==> src/rtl/m68k_uart.sv <==
// m68k_uart: memory-mapped 8N1 UART slave for the 68000 bus glue.
// Four-word register window (DATA, STATUS, two reserved) with a single-byte
// receive holding register and a single transmit shift register.
//
// TX FSM
//   state    | meaning
//   TX_IDLE  | line idle high, ready to accept a byte
//   TX_SHIFT | shifting {stop, data, start} out LSB first
//
// RX FSM
//   state    | meaning
//   RX_IDLE  | waiting for a falling edge on the synchronized line
//   RX_START | waiting half a bit to confirm the start bit
//   RX_DATA  | sampling 8 data bits at bit centres
//   RX_STOP  | sampling the stop bit, then deliver or flag
module m68k_uart #(
    parameter int DIVISOR = 104
) (
    input  logic        clk12,
    input  logic        rst,
    input  logic        sel,
    input  logic        rw,
    input  logic [1:0]  reg_addr,
    input  logic [15:0] wdata,
    output logic [15:0] rdata,
    output logic        ack,
    input  logic        rx,
    output logic        tx
);

    localparam logic [15:0] DIV_LAST  = 16'(DIVISOR - 1);
    localparam logic [15:0] HALF_LAST = 16'(DIVISOR / 2 - 1);

    localparam logic [0:0] TX_IDLE  = 1'b0;
    localparam logic [0:0] TX_SHIFT = 1'b1;

    localparam logic [1:0] RX_IDLE  = 2'd0;
    localparam logic [1:0] RX_START = 2'd1;
    localparam logic [1:0] RX_DATA  = 2'd2;
    localparam logic [1:0] RX_STOP  = 2'd3;

    logic        sel_q;
    logic        acc;
    logic [15:0] rd_mux;

    logic [0:0]  tx_state;
    logic [9:0]  tx_sh;
    logic [3:0]  tx_bit;
    logic [15:0] tx_div;
    logic        tx_busy;
    logic        tx_accept;

    logic        rx_s1, rx_s2, rx_prev;
    logic [1:0]  rx_state;
    logic [15:0] rx_cnt;
    logic [2:0]  rx_bit;
    logic [7:0]  rx_sh;
    logic        stop_tick;

    logic [7:0]  rx_data;
    logic        rx_valid;
    logic        rx_overrun;
    logic        framing_err;
    logic        pop;
    logic        w1c;

    logic        unused_wdata;
    assign unused_wdata = &{1'b0, wdata[15:8]};

    // Side effects fire only on the first cycle sel is seen high.
    assign acc       = sel & ~sel_q;
    assign pop       = acc & rw & (reg_addr == 2'd0);
    assign w1c       = acc & ~rw & (reg_addr == 2'd1);
    assign tx_busy   = (tx_state == TX_SHIFT);
    assign tx_accept = acc & ~rw & (reg_addr == 2'd0) & ~tx_busy;
    assign stop_tick = (rx_state == RX_STOP) && (rx_cnt == DIV_LAST);

    // Read data selection for the addressed register.
    always_comb begin
        rd_mux = 16'h0000;
        case (reg_addr)
            2'd0:    rd_mux = {8'h00, rx_data};
            2'd1:    rd_mux = {12'h000, framing_err, rx_overrun, tx_busy, rx_valid};
            default: rd_mux = 16'h0000;
        endcase
    end

    // Bus handshake: ack follows sel by one cycle, rdata captured once per access.
    always_ff @(posedge clk12 or posedge rst) begin
        if (rst) begin
            sel_q <= 1'b0;
            ack   <= 1'b0;
            rdata <= 16'h0000;
        end else begin
            sel_q <= sel;
            ack   <= sel;
            if (acc)
                rdata <= rw ? rd_mux : 16'h0000;
            else if (!sel)
                rdata <= 16'h0000;
        end
    end

    // Transmit shifter; tx is registered so the start bit follows acceptance by a cycle.
    always_ff @(posedge clk12 or posedge rst) begin
        if (rst) begin
            tx_state <= TX_IDLE;
            tx_sh    <= 10'h3FF;
            tx_bit   <= 4'd0;
            tx_div   <= 16'd0;
            tx       <= 1'b1;
        end else begin
            tx <= (tx_state == TX_SHIFT) ? tx_sh[0] : 1'b1;
            case (tx_state)
                TX_IDLE: begin
                    if (tx_accept) begin
                        tx_sh    <= {1'b1, wdata[7:0], 1'b0};
                        tx_bit   <= 4'd0;
                        tx_div   <= 16'd0;
                        tx_state <= TX_SHIFT;
                    end
                end
                default: begin
                    if (tx_div == DIV_LAST) begin
                        tx_div <= 16'd0;
                        if (tx_bit == 4'd9) begin
                            tx_state <= TX_IDLE;
                        end else begin
                            tx_bit <= tx_bit + 4'd1;
                            tx_sh  <= {1'b1, tx_sh[9:1]};
                        end
                    end else begin
                        tx_div <= tx_div + 16'd1;
                    end
                end
            endcase
        end
    end

    // Two-flop synchronizer plus edge history for start detection.
    always_ff @(posedge clk12 or posedge rst) begin
        if (rst) begin
            rx_s1   <= 1'b1;
            rx_s2   <= 1'b1;
            rx_prev <= 1'b1;
        end else begin
            rx_s1   <= rx;
            rx_s2   <= rx_s1;
            rx_prev <= rx_s2;
        end
    end

    // Receive sequencer: half-bit start check, then centre sampling.
    always_ff @(posedge clk12 or posedge rst) begin
        if (rst) begin
            rx_state <= RX_IDLE;
            rx_cnt   <= 16'd0;
            rx_bit   <= 3'd0;
            rx_sh    <= 8'h00;
        end else begin
            case (rx_state)
                RX_IDLE: begin
                    rx_cnt <= 16'd0;
                    if (rx_prev && !rx_s2)
                        rx_state <= RX_START;
                end
                RX_START: begin
                    if (rx_cnt == HALF_LAST) begin
                        rx_cnt   <= 16'd0;
                        rx_bit   <= 3'd0;
                        rx_state <= rx_s2 ? RX_IDLE : RX_DATA;
                    end else begin
                        rx_cnt <= rx_cnt + 16'd1;
                    end
                end
                RX_DATA: begin
                    if (rx_cnt == DIV_LAST) begin
                        rx_cnt <= 16'd0;
                        rx_sh  <= {rx_s2, rx_sh[7:1]};
                        if (rx_bit == 3'd7)
                            rx_state <= RX_STOP;
                        else
                            rx_bit <= rx_bit + 3'd1;
                    end else begin
                        rx_cnt <= rx_cnt + 16'd1;
                    end
                end
                default: begin
                    if (rx_cnt == DIV_LAST) begin
                        rx_cnt   <= 16'd0;
                        rx_state <= RX_IDLE;
                    end else begin
                        rx_cnt <= rx_cnt + 16'd1;
                    end
                end
            endcase
        end
    end

    // Holding register and flags; a pop in the completion cycle frees the slot,
    // and a flag set beats a same-cycle write-one-to-clear.
    always_ff @(posedge clk12 or posedge rst) begin
        if (rst) begin
            rx_data     <= 8'h00;
            rx_valid    <= 1'b0;
            rx_overrun  <= 1'b0;
            framing_err <= 1'b0;
        end else begin
            if (stop_tick && rx_s2 && (!rx_valid || pop)) begin
                rx_data  <= rx_sh;
                rx_valid <= 1'b1;
            end else if (pop) begin
                rx_valid <= 1'b0;
            end

            if (stop_tick && rx_s2 && rx_valid && !pop)
                rx_overrun <= 1'b1;
            else if (w1c && wdata[2])
                rx_overrun <= 1'b0;

            if (stop_tick && !rx_s2)
                framing_err <= 1'b1;
            else if (w1c && wdata[3])
                framing_err <= 1'b0;
        end
    end

endmodule

==> config.mk <==
export PLATFORM = ihp-sg13g2
export DESIGN_NAME = m68k_uart
export DESIGN_NICKNAME = d
export VERILOG_FILES = /design/src/rtl/m68k_uart.sv
export SDC_FILE = /design/constraint.sdc
export NUM_CORES = 1
export LEC_CHECK = 0
export ABC_AREA = 1
export BUFFER_PORTS_ARGS = -buffer_cell sg13g2_buf_2
export CAP_MARGIN = 40
export CORE_ASPECT_RATIO = 1.75
export CORE_UTILIZATION = 45
export DETAILED_ROUTE_END_ITERATION = 6
export GPL_ROUTABILITY_DRIVEN = 1
export PLACE_DENSITY_LB_ADDON = 0.08
export SLEW_MARGIN = 20
export SYNTH_ARGS = -nofsm -noshare
export SYNTH_HDL_FRONTEND = slang
export SYNTH_SLANG_ARGS = --single-unit
==> constraint.sdc <==
create_clock -name clk12 -period 3.2 [get_ports clk12]
set_input_delay 0.48 -clock clk12 [delete_from_list [all_inputs] [get_ports clk12]]
set_output_delay 0.48 -clock clk12 [all_outputs]
set_load 0.1 [all_outputs]
==> results.yml, run 1 <==
timing:
  rsz0062_at_grt: "false"
  period_needed_ns: 1.66
  fanout_violations: 1
  worst_pin_slew_ns: 0.321
  hold-worst-slack_ns: 0.193
  setup_violations: 0
  post-route-period-util_pct: 52.0
  slew_viol_final: 0
  fmax_mhz: 601
  hold_violations: 0
  max-slew-margin-rel_pct: 87.2
  tns_ns: 0
  finClkSkew_ns: 0.00646
  setup_ws_ns: 1.54
placed_design:
  hpwl_um: 8720
  placed_area_mm2: 0.00735
  globalplace.congestion: 0.476
  dpl_worst_slack_ns: 1.34
  port_buffers: 24
power:
  power_density_mw_per_mm2: 331
  power_switching_uw: 466
  power_frac_comb_pct: 5.7
  p_leak_uw: 0.486
  sw_frac_of_total_pct: 17.3
  internal_power_uw: 2230
  p_clk_share_pct: 40.5
  seqPwrFrac_pct: 53.8
  peakVddDrop_v: 0.00323
clocking:
  numCtsBuffers: 17
  postCtsHoldBufs: 0
  postCtsSetupBuffers: 0
  cts_tree: "built"
  cts.repair.resized: 0
  root_buffer: "buf_8"
  clock_latency_ns: 0.29
  htreeDepth: 4
  cts.sinks: 83
  path_clk_slew_ns: 0.03
  cts_max_path_buffers: 2
floorplan:
  die_w_um: 129
  die-area_mm2: 0.0259
  start_util_pct: 46.0
  coreArea_mm2: 0.0153
  die_y_um: 200
  io_pins: 41
  rows: 43
  num_tap_cells: 0
synthesis:
  synth.area.top_cells: "dfrbpq_1 58%, nand2_1 6.8%, o21ai_1 6.5%"
  ys.flop_type: "dfrbpq_1"
  synth_mux_area_share_pct: 0.258
  synth_area_mm2: 0.00703
  synth-compound-area-share_pct: 11.7
  ys_top_cells_by_count: "83 x dfrbpq_1, 73 x inv_1, 66 x nand2_1"
  synth_xor_area_share_pct: 0.207
  yosysUniqueCellTypes: 25
  netlist_instances: 450
  yosysTopAreaCell: "dfrbpq_1"
  yosys.area_share.simple_pct: 22.6
  synth_comb_area_leader: "simple AND/OR/NAND/NOR gates"
  yosysMostFrequentCell: "dfrbpq_1"
  synth.avg_cell_area_um2: 15.6
  synth_top_area_share_pct: 57.9
  synth_seq_cells: 83
  yosys_warnings: 1
  seq_area_frac_synth_pct: 57.9
cells_and_area:
  nets: 531
  final_layout_size_suffix_gt1_share_pct: 11.0
  seqCellArea_mm2: 0.00407
  stdcell_area_mm2: 0.00817
  synthToLayoutAreaGrowth_pct: 16.3
  fill_cells: 875
  antenna_cells: 0
  multi_input_area_mm2: 0.00244
global_route:
  grt_use_total_pct: 6.44
  grt_pass1_vias: 3031
  grt_start_max_net_pins: 17
  gr-total-overflow: 0
  grt_pass1_wl_um: 18300
  antenna_found_initial: 0
outcome:
  status: "complete, but fails checks"
  failed_checks: "max-fanout violations"
routing:
  wl_per_cell_um: 21.5
  wirelength_um: 11200
  drtPass1Iterations: 4
  postRouteAntennaNets: 0
  drc_errors: 0
  routed_via_density: 5.78
  vias: 2999
  drt_iter0_markers: 154
worst_hold_path:
  hold_class: "reg2reg"
  min_path_cells: 0
critical_path:
  worstPathMaxFanout: 8
  crit_required_ns: 3.36
  r2r_cells: 9
  critical_path_class: "reg2reg"
  start_kind: "flip-flop"
  cp.arrival_ns: 1.82
  end_kind: "flip-flop"
job:
  cap_violations: 0
[kinds of logic (layout without fill, tap and decap cells)]
family                 count (synthesis)  in the layout
buffers and inverters                 89            151
AO/OA/AOI/OAI                         87             87
AND/OR/NAND/NOR                      188            188
flip-flops                            83             83
multiplexers                           1              1
XOR/XNOR                               1              1
other                                  1              8
[critical path: stages (launching register included)]
cell and delay, ns:
dfrbpq_1 0.20, nand2_2 0.09, nor2_2 0.11, nand2b_1 0.10
nor3_1 0.19, nand4_1 0.17, nor2_1 0.09, nand3_1 0.28
buf_1 0.21, o21ai_1 0.10
[sequential cells by signal, indices dropped and copies added, names as in the netlist, 2 cells and up]
name / count
rx_cnt: 16
tx_bit: 4
rx_sh: 8
tx_div: 16
rdata: 8
rx_bit: 3
rx_data: 8
rx_state: 2
tx_sh: 9
[cells in the final DEF (no fill, tap or decap), types with 2 or more instances in the layout]
cell	count
a21o_1	5
a21oi_1	25
a22oi_1	7
buf_1	24
buf_16	16
buf_2	24
dfrbpq_1	83
inv_1	86
nand2_1	66
nand2_2	6
nand2b_1	2
nand3_1	19
nand3b_1	3
nand4_1	6
nor2_1	45
nor2_2	5
nor2b_1	2
nor3_1	24
nor3_2	4
nor4_1	3
o21ai_1	50
tielo	8
[area by class of cell]
type | instances | area share (%)
Clock inverter | 13 | 0.866
Sequential cell | 83 | 49.7
Clock buffer | 17 | 9.17
Multi-Input combinational cell | 277 | 29.9
Timing Repair Buffer | 48 | 4.79
Tie cell | 8 | 0.710
Inverter | 73 | 4.86
[power by group through the flow]
stage | Sequential (uW) | Combinational (uW) | Clock [uW]
final | 1450 | 154 | 1090
after global routing | 1460 | 174 | 1150
after CTS | 1450 | 156 | 1110
after detailed placement | 1470 | 155 | 0
after global placement | 1470 | 153 | 0
after floorplan | 1470 | 111 | 0
[worst paths after layout]
check / startpoint / endpoint / slack (ns)
min in group asynchronous: rst / rx_s1 / 0.52
worst max-delay path: rx_cnt[0] / rx_data[7] / 1.54
worst min-delay path: rx_s1 / rx_s2 / 0.19
worst max register to register: rx_cnt[0] / rx_data[7] / 1.54
max in group asynchronous: rst / rx_cnt[11] / 2.00
worst min register to register: rx_s1 / rx_s2 / 0.19
[routing by layer]
metal	vias to the layer above	global-route usage, %	wire length, um	share of wire, %
Metal1	1650	-	-	-
Metal2	1293	18.1	6900	62
Metal3	56	8.35	3920	35
Metal4	0	0.356	359	3.2
Metal5	-	0	0	0
[stage by stage]
| step | cells | total power (uW) | util, % |
|---|---|---|---|
| floorplan | 457 | 1580 | - |
| finish | 519 | 2700 | 53.5 |
| global placement | 489 | 1620 | 48.1 |
| detailed placement | 489 | 1620 | 48.1 |
| global route | 519 | 2780 | 53.5 |
| CTS | 519 | 2720 | 53.5 |
Note: power is estimated with default switching activity, not from simulation.
==> run 2, diff against run 1 <==
- clock period: 3.2 -> 1.6 ns (I/O delays scaled with it)
==> results.yml, run 2 (synthesis results as in run 1) <==
outcome:
  status: "complete, but fails checks"
  failed_checks: "max-fanout violations"
timing:
  post-route-period-util_pct: 92.3
  finClkSkew_ns: 0.0208
  setup_violations: 0
  max-slew-margin-rel_pct: 87.4
  tns_ns: 0
  rsz0062_at_grt: "true"
  fmax_mhz: 677
  worst_pin_slew_ns: 0.316
  fanout_violations: 1
  slew_viol_final: 0
  period_needed_ns: 1.48
  hold_violations: 0
critical_path:
  critPathSlowestCell: "dfrbpq_1"
  cp_cell_sequence: "nand2_2 -> nor3_2 -> nand4_1 -> nor3_2 -> nand4_1 -> nor3_2 -> nand3_1 -> nand3_1 -> nand2_1"
  crit_required_ns: 1.78
  path_common_cell: "nor3_2"
  max_stage_delay_ns: 0.23
  cp_top_family: "simple AND/OR/NAND/NOR gates"
  cp.arrival_ns: 1.66
  start_kind: "flip-flop"
  end_kind: "flip-flop"
  cp_num_buf_inv: 0
  worstPathMaxFanout: 5
  critical_path_class: "reg2reg"
routing:
  postRouteAntennaNets: 0
  wirelength_um: 11600
  wl_per_cell_um: 21.6
  vias: 3021
  drt_iter0_markers: 188
  route.metal4.wl_um: 143
  routed_via_density: 5.62
  wl_metal3_um: 3940
  drtPass1Iterations: 4
  drt-metal2-wl_um: 7520
  drc_errors: 0
clocking:
  cts.sinks: 83
  numCtsBuffers: 17
  cts_tree: "built"
  root_buffer: "buf_8"
  path_clk_slew_ns: 0.03
  htreeDepth: 4
  clock_latency_ns: 0.31
  cts_max_path_buffers: 2
cells_and_area:
  synthToLayoutAreaGrowth_pct: 19.2
  seqCellArea_mm2: 0.00407
  final_layout_size_suffix_gt1_share_pct: 13.2
  antenna_cells: 0
  nets: 550
  fill_cells: 869
  multi_input_area_mm2: 0.00246
  final_common_cell: "inv_1"
  final_cell_mix: "85 x inv_1, 81 x dfrbpq_1, 66 x nand2_1, 50 x o21ai_1, 44 x nor2_1"
  largest_registers: "rx_cnt (16), tx_div (16), tx_sh (9)"
global_route:
  grt_pass1_wl_um: 18900
  gr-total-overflow: 0
  grt_pass1_vias: 3061
  grt_start_max_net_pins: 17
  grt_use_total_pct: 6.68
  antenna_found_initial: 0
worst_hold_path:
  hold_class: "in2reg"
floorplan:
  coreArea_mm2: 0.0153
  io_pins: 41
  die_w_um: 129
  die_y_um: 200
  die-area_mm2: 0.0259
  num_tap_cells: 0
  rows: 43
  start_util_pct: 46.0
power:
  power_uw: 5430
  power_density_mw_per_mm2: 648
  peakVddDrop_v: 0.00434
  p_leak_uw: 0.477
placed_design:
  hpwl_um: 9060
  globalplace.congestion: 0.464
  port_buffers: 24
job:
  cap_violations: 0
-- run 2: power breakdown --
group	switching (uW)	total (uW)	internal (uW)
Clock	674	2200	1520
Sequential	44.0	2910	2870
Combinational	229	322	92.3
-- run 2: worst register-to-register path, stage by stage, from the launching register on --
cell,delay (ns)
dfrbpq_1,0.23
nand2_2,0.09
nor3_2,0.12
nand4_1,0.17
nor3_2,0.16
nand4_1,0.18
nor3_2,0.17
nand3_1,0.15
nand3_1,0.06
nand2_1,0.05
-- run 2: cell type report --
cell class	count	share of cell area, %
Sequential cell	83	48.6
Multi-Input combinational cell	277	29.3
Clock buffer	17	8.94
Timing Repair Buffer	67	6.84
Inverter	73	4.76
Clock inverter	13	0.845
Tie cell	8	0.693
-- run 2: path summary, 6_finish.rpt --
| check | start | to | slack (ns) | cells after the start |
|---|---|---|---|---|
| worst min-delay path | sel | sel_q | 0.05 | 1 |
| worst min register to register | rx_s1 | rx_s2 | 0.19 | 0 |
| worst max register to register | tx_div[0] | tx_div[15] | 0.12 | 9 |
| max in group asynchronous | rst | rx_data[3] | 0.91 | 5 |
| min in group asynchronous | rst | tx_sh[2] | 0.22 | 2 |
| worst max-delay path | tx_div[0] | tx_div[15] | 0.12 | 9 |
-- run 2: repair_timing --
action,in CTS,in global routing
endpoints found under the hold margin,0,1
endpoints found under the setup margin,0,17
setup buffers,0,7
gates resized for setup,0,5
hold buffers,0,1
-- run 2: layer usage --
layer / global-route usage, % / vias up / share of wire [%]
Metal5: 0 / - / 0
Metal4: 0.0178 / 0 / 1.2
Metal3: 8.62 / 31 / 34
Metal2: 19.2 / 1309 / 65
Metal1: - / 1681 / -
-- run 2: through the flow --
step | hold slack (ns) | setup WS (ns) | std cells | cell area, um^2 | util, %
after floorplan | 0.184 | 0.0224 | 457 | 7080 | -
after global placement | 0.185 | 0.141 | 500 | 7470 | 48.8
after detailed placement | 0.184 | 0.0989 | 500 | 7470 | 48.8
after CTS | 0.0257 | 0.0796 | 530 | 8290 | 54.2
after global routing | 0.0295 | -0.0592 | 538 | 8380 | 54.8
final | 0.0507 | 0.123 | 538 | 8380 | 54.8
==> run 3, diff against run 2 <==
- CORE_ASPECT_RATIO: 1.75 -> unset
- CORE_UTILIZATION: 45 -> 58
==> results.yml, run 3 (synthesis results as in run 1) <==
timing:
  setup_ws_ns: 0.0518
  tns_ns: 0
  fanout_violations: 1
  finClkSkew_ns: 0.00512
  setup_violations: 0
  period_needed_ns: 1.55
  post-route-period-util_pct: 96.8
  worst_pin_slew_ns: 0.233
  fmax_mhz: 646
  hold_violations: 0
  slew_viol_final: 0
  rsz0062_at_grt: "true"
  max-slew-margin-rel_pct: 90.7
clocking:
  numCtsBuffers: 17
  cts_tree: "built"
  cts.sinks: 83
  cts_max_path_buffers: 2
  clock_latency_ns: 0.33
  root_buffer: "buf_4"
  htreeDepth: 4
  path_clk_slew_ns: 0.04
cells_and_area:
  final_layout_size_suffix_gt1_share_pct: 11.8
  final_util_pct: 70.9
  nets: 579
  largest_registers: "rx_cnt (16), tx_div (16), tx_sh (9)"
  stdcell_area_mm2: 0.00821
  final_common_cell: "inv_1"
  fin_cells: 567
  final_cell_mix: "85 x inv_1, 79 x dfrbpq_1, 66 x nand2_1, 66 x buf_1, 50 x o21ai_1"
  synthToLayoutAreaGrowth_pct: 16.9
  fill_cells: 523
  antenna_cells: 0
global_route:
  grt_pass1_vias: 3252
  grt_use_total_pct: 7.41
  grt_start_max_net_pins: 17
  antenna_found_initial: 0
  grt_pass1_wl_um: 18300
  gr-total-overflow: 0
critical_path:
  r2r_end: "rx_cnt[4]"
  end_kind: "flip-flop"
  r2r_cells: 17
  start_kind: "flip-flop"
  crit_required_ns: 1.82
  reg2reg_from: "rx_cnt[0]"
  critical_path_class: "reg2reg"
  worstPathMaxFanout: 4
  regToRegSetupSlack_ns: 0.05
  cp.arrival_ns: 1.77
power:
  peakVddDrop_v: 0.00566
  p_clk_share_pct: 29.0
  power_frac_comb_pct: 7.0
  p_leak_uw: 0.261
  internal_power_uw: 3740
  seqPwrFrac_pct: 64.0
  power_switching_uw: 813
  power_density_mw_per_mm2: 554
  sw_frac_of_total_pct: 17.9
routing:
  wl_per_cell_um: 20.0
  wl_metal3_um: 5220
  routed_via_density: 5.80
  drc_errors: 0
  wirelength_um: 11300
  drtPass1Iterations: 4
  route.metal4.wl_um: 433
  postRouteAntennaNets: 0
  drt-metal2-wl_um: 5680
  vias: 3289
  drt_iter0_markers: 263
floorplan:
  die-area_mm2: 0.0210
  rows: 28
  io_pins: 41
  coreArea_mm2: 0.0116
  die_y_um: 145
  die_w_um: 145
  num_tap_cells: 0
  start_util_pct: 60.7
worst_hold_path:
  hold_class: "in2reg"
  min_path_cells: 2
  hold_start: "wdata[7]"
  min_to: "tx_sh[8]"
placed_design:
  dp_cells: 498
  hpwl_um: 8070
  dpl_worst_slack_ns: 0.0845
  globalplace.congestion: 0.500
  placed_area_mm2: 0.00743
  port_buffers: 24
outcome:
  failed_checks: "max-fanout violations"
  status: "complete, but fails checks"
job:
  cap_violations: 0
run 3: critical path: stages (launching register included):
cell and delay [ns]:
dfrbpq_2 0.20, nand2_2 0.06, nor2_2 0.11, nand2_2 0.06, nor2b_2 0.08, buf_1 0.08, buf_1 0.07, buf_1 0.07
buf_1 0.07, buf_1 0.07, buf_1 0.06, buf_1 0.06, buf_1 0.07, buf_1 0.07, buf_1 0.08, buf_1 0.07
buf_1 0.07, nor3_1 0.04
run 3: layer usage:
layer   vias up  global-route usage [%]  part of all wire (%)
Metal2     1465                    18.1                    50
Metal4        0                  0.0869                   3.8
Metal5        -                       0                     0
Metal1     1742                       -                     -
Metal3       82                    12.2                    46
run 3: worst max path at each step:
stage	start	cells after the start	to	slack, ns
3_5_place_dp	rx_cnt[0]	13	rx_cnt[15]	0.08
4_1_cts	rx_cnt[0]	13	rx_cnt[15]	0.06
6_report	rx_cnt[0]	17	rx_cnt[4]	0.05
3_3_place_gp	rx_cnt[0]	13	rx_cnt[15]	0.14
5_1_grt	rx_cnt[1]	17	rx_cnt[6]	-0.08
2_1_floorplan	sel_q	10	tx_bit[3]	0.02
run 3: final cells by class:
type	count	area (um^2)	area share, %
Sequential cell	83	4070	49.6
Inverter	73	399	4.86
Multi-Input combinational cell	277	2450	29.8
Clock buffer	17	392	4.77
Timing Repair Buffer	96	771	9.39
Tie cell	8	58.1	0.707
Clock inverter	13	70.8	0.862
run 3: repair_timing:
item / in CTS / in global routing
setup endpoints to repair: 0 / 19
setup buffers: 0 / 37
endpoints found under the hold margin: 0 / 2
gates resized for setup: 0 / 6
hold buffers: 0 / 2
run 3: power groups by stage:
stage                     sequential (uW)  combinational, uW  clock, uW
after floorplan                      2930                222          0
after global placement               2930                297          0
after detailed placement             2930                305          0
after CTS                            2900                304       1340
after global routing                 2920                357       1440
final                                2910                318       1320
run 3: per-stage QoR:
step           power, uW  hold slack [ns]
2_1_floorplan       3150            0.184
3_3_place_gp        3230            0.185
3_5_place_dp        3240            0.184
4_1_cts             4550        0.0000575
5_1_grt             4710           0.0443
6_report            4550           0.0620
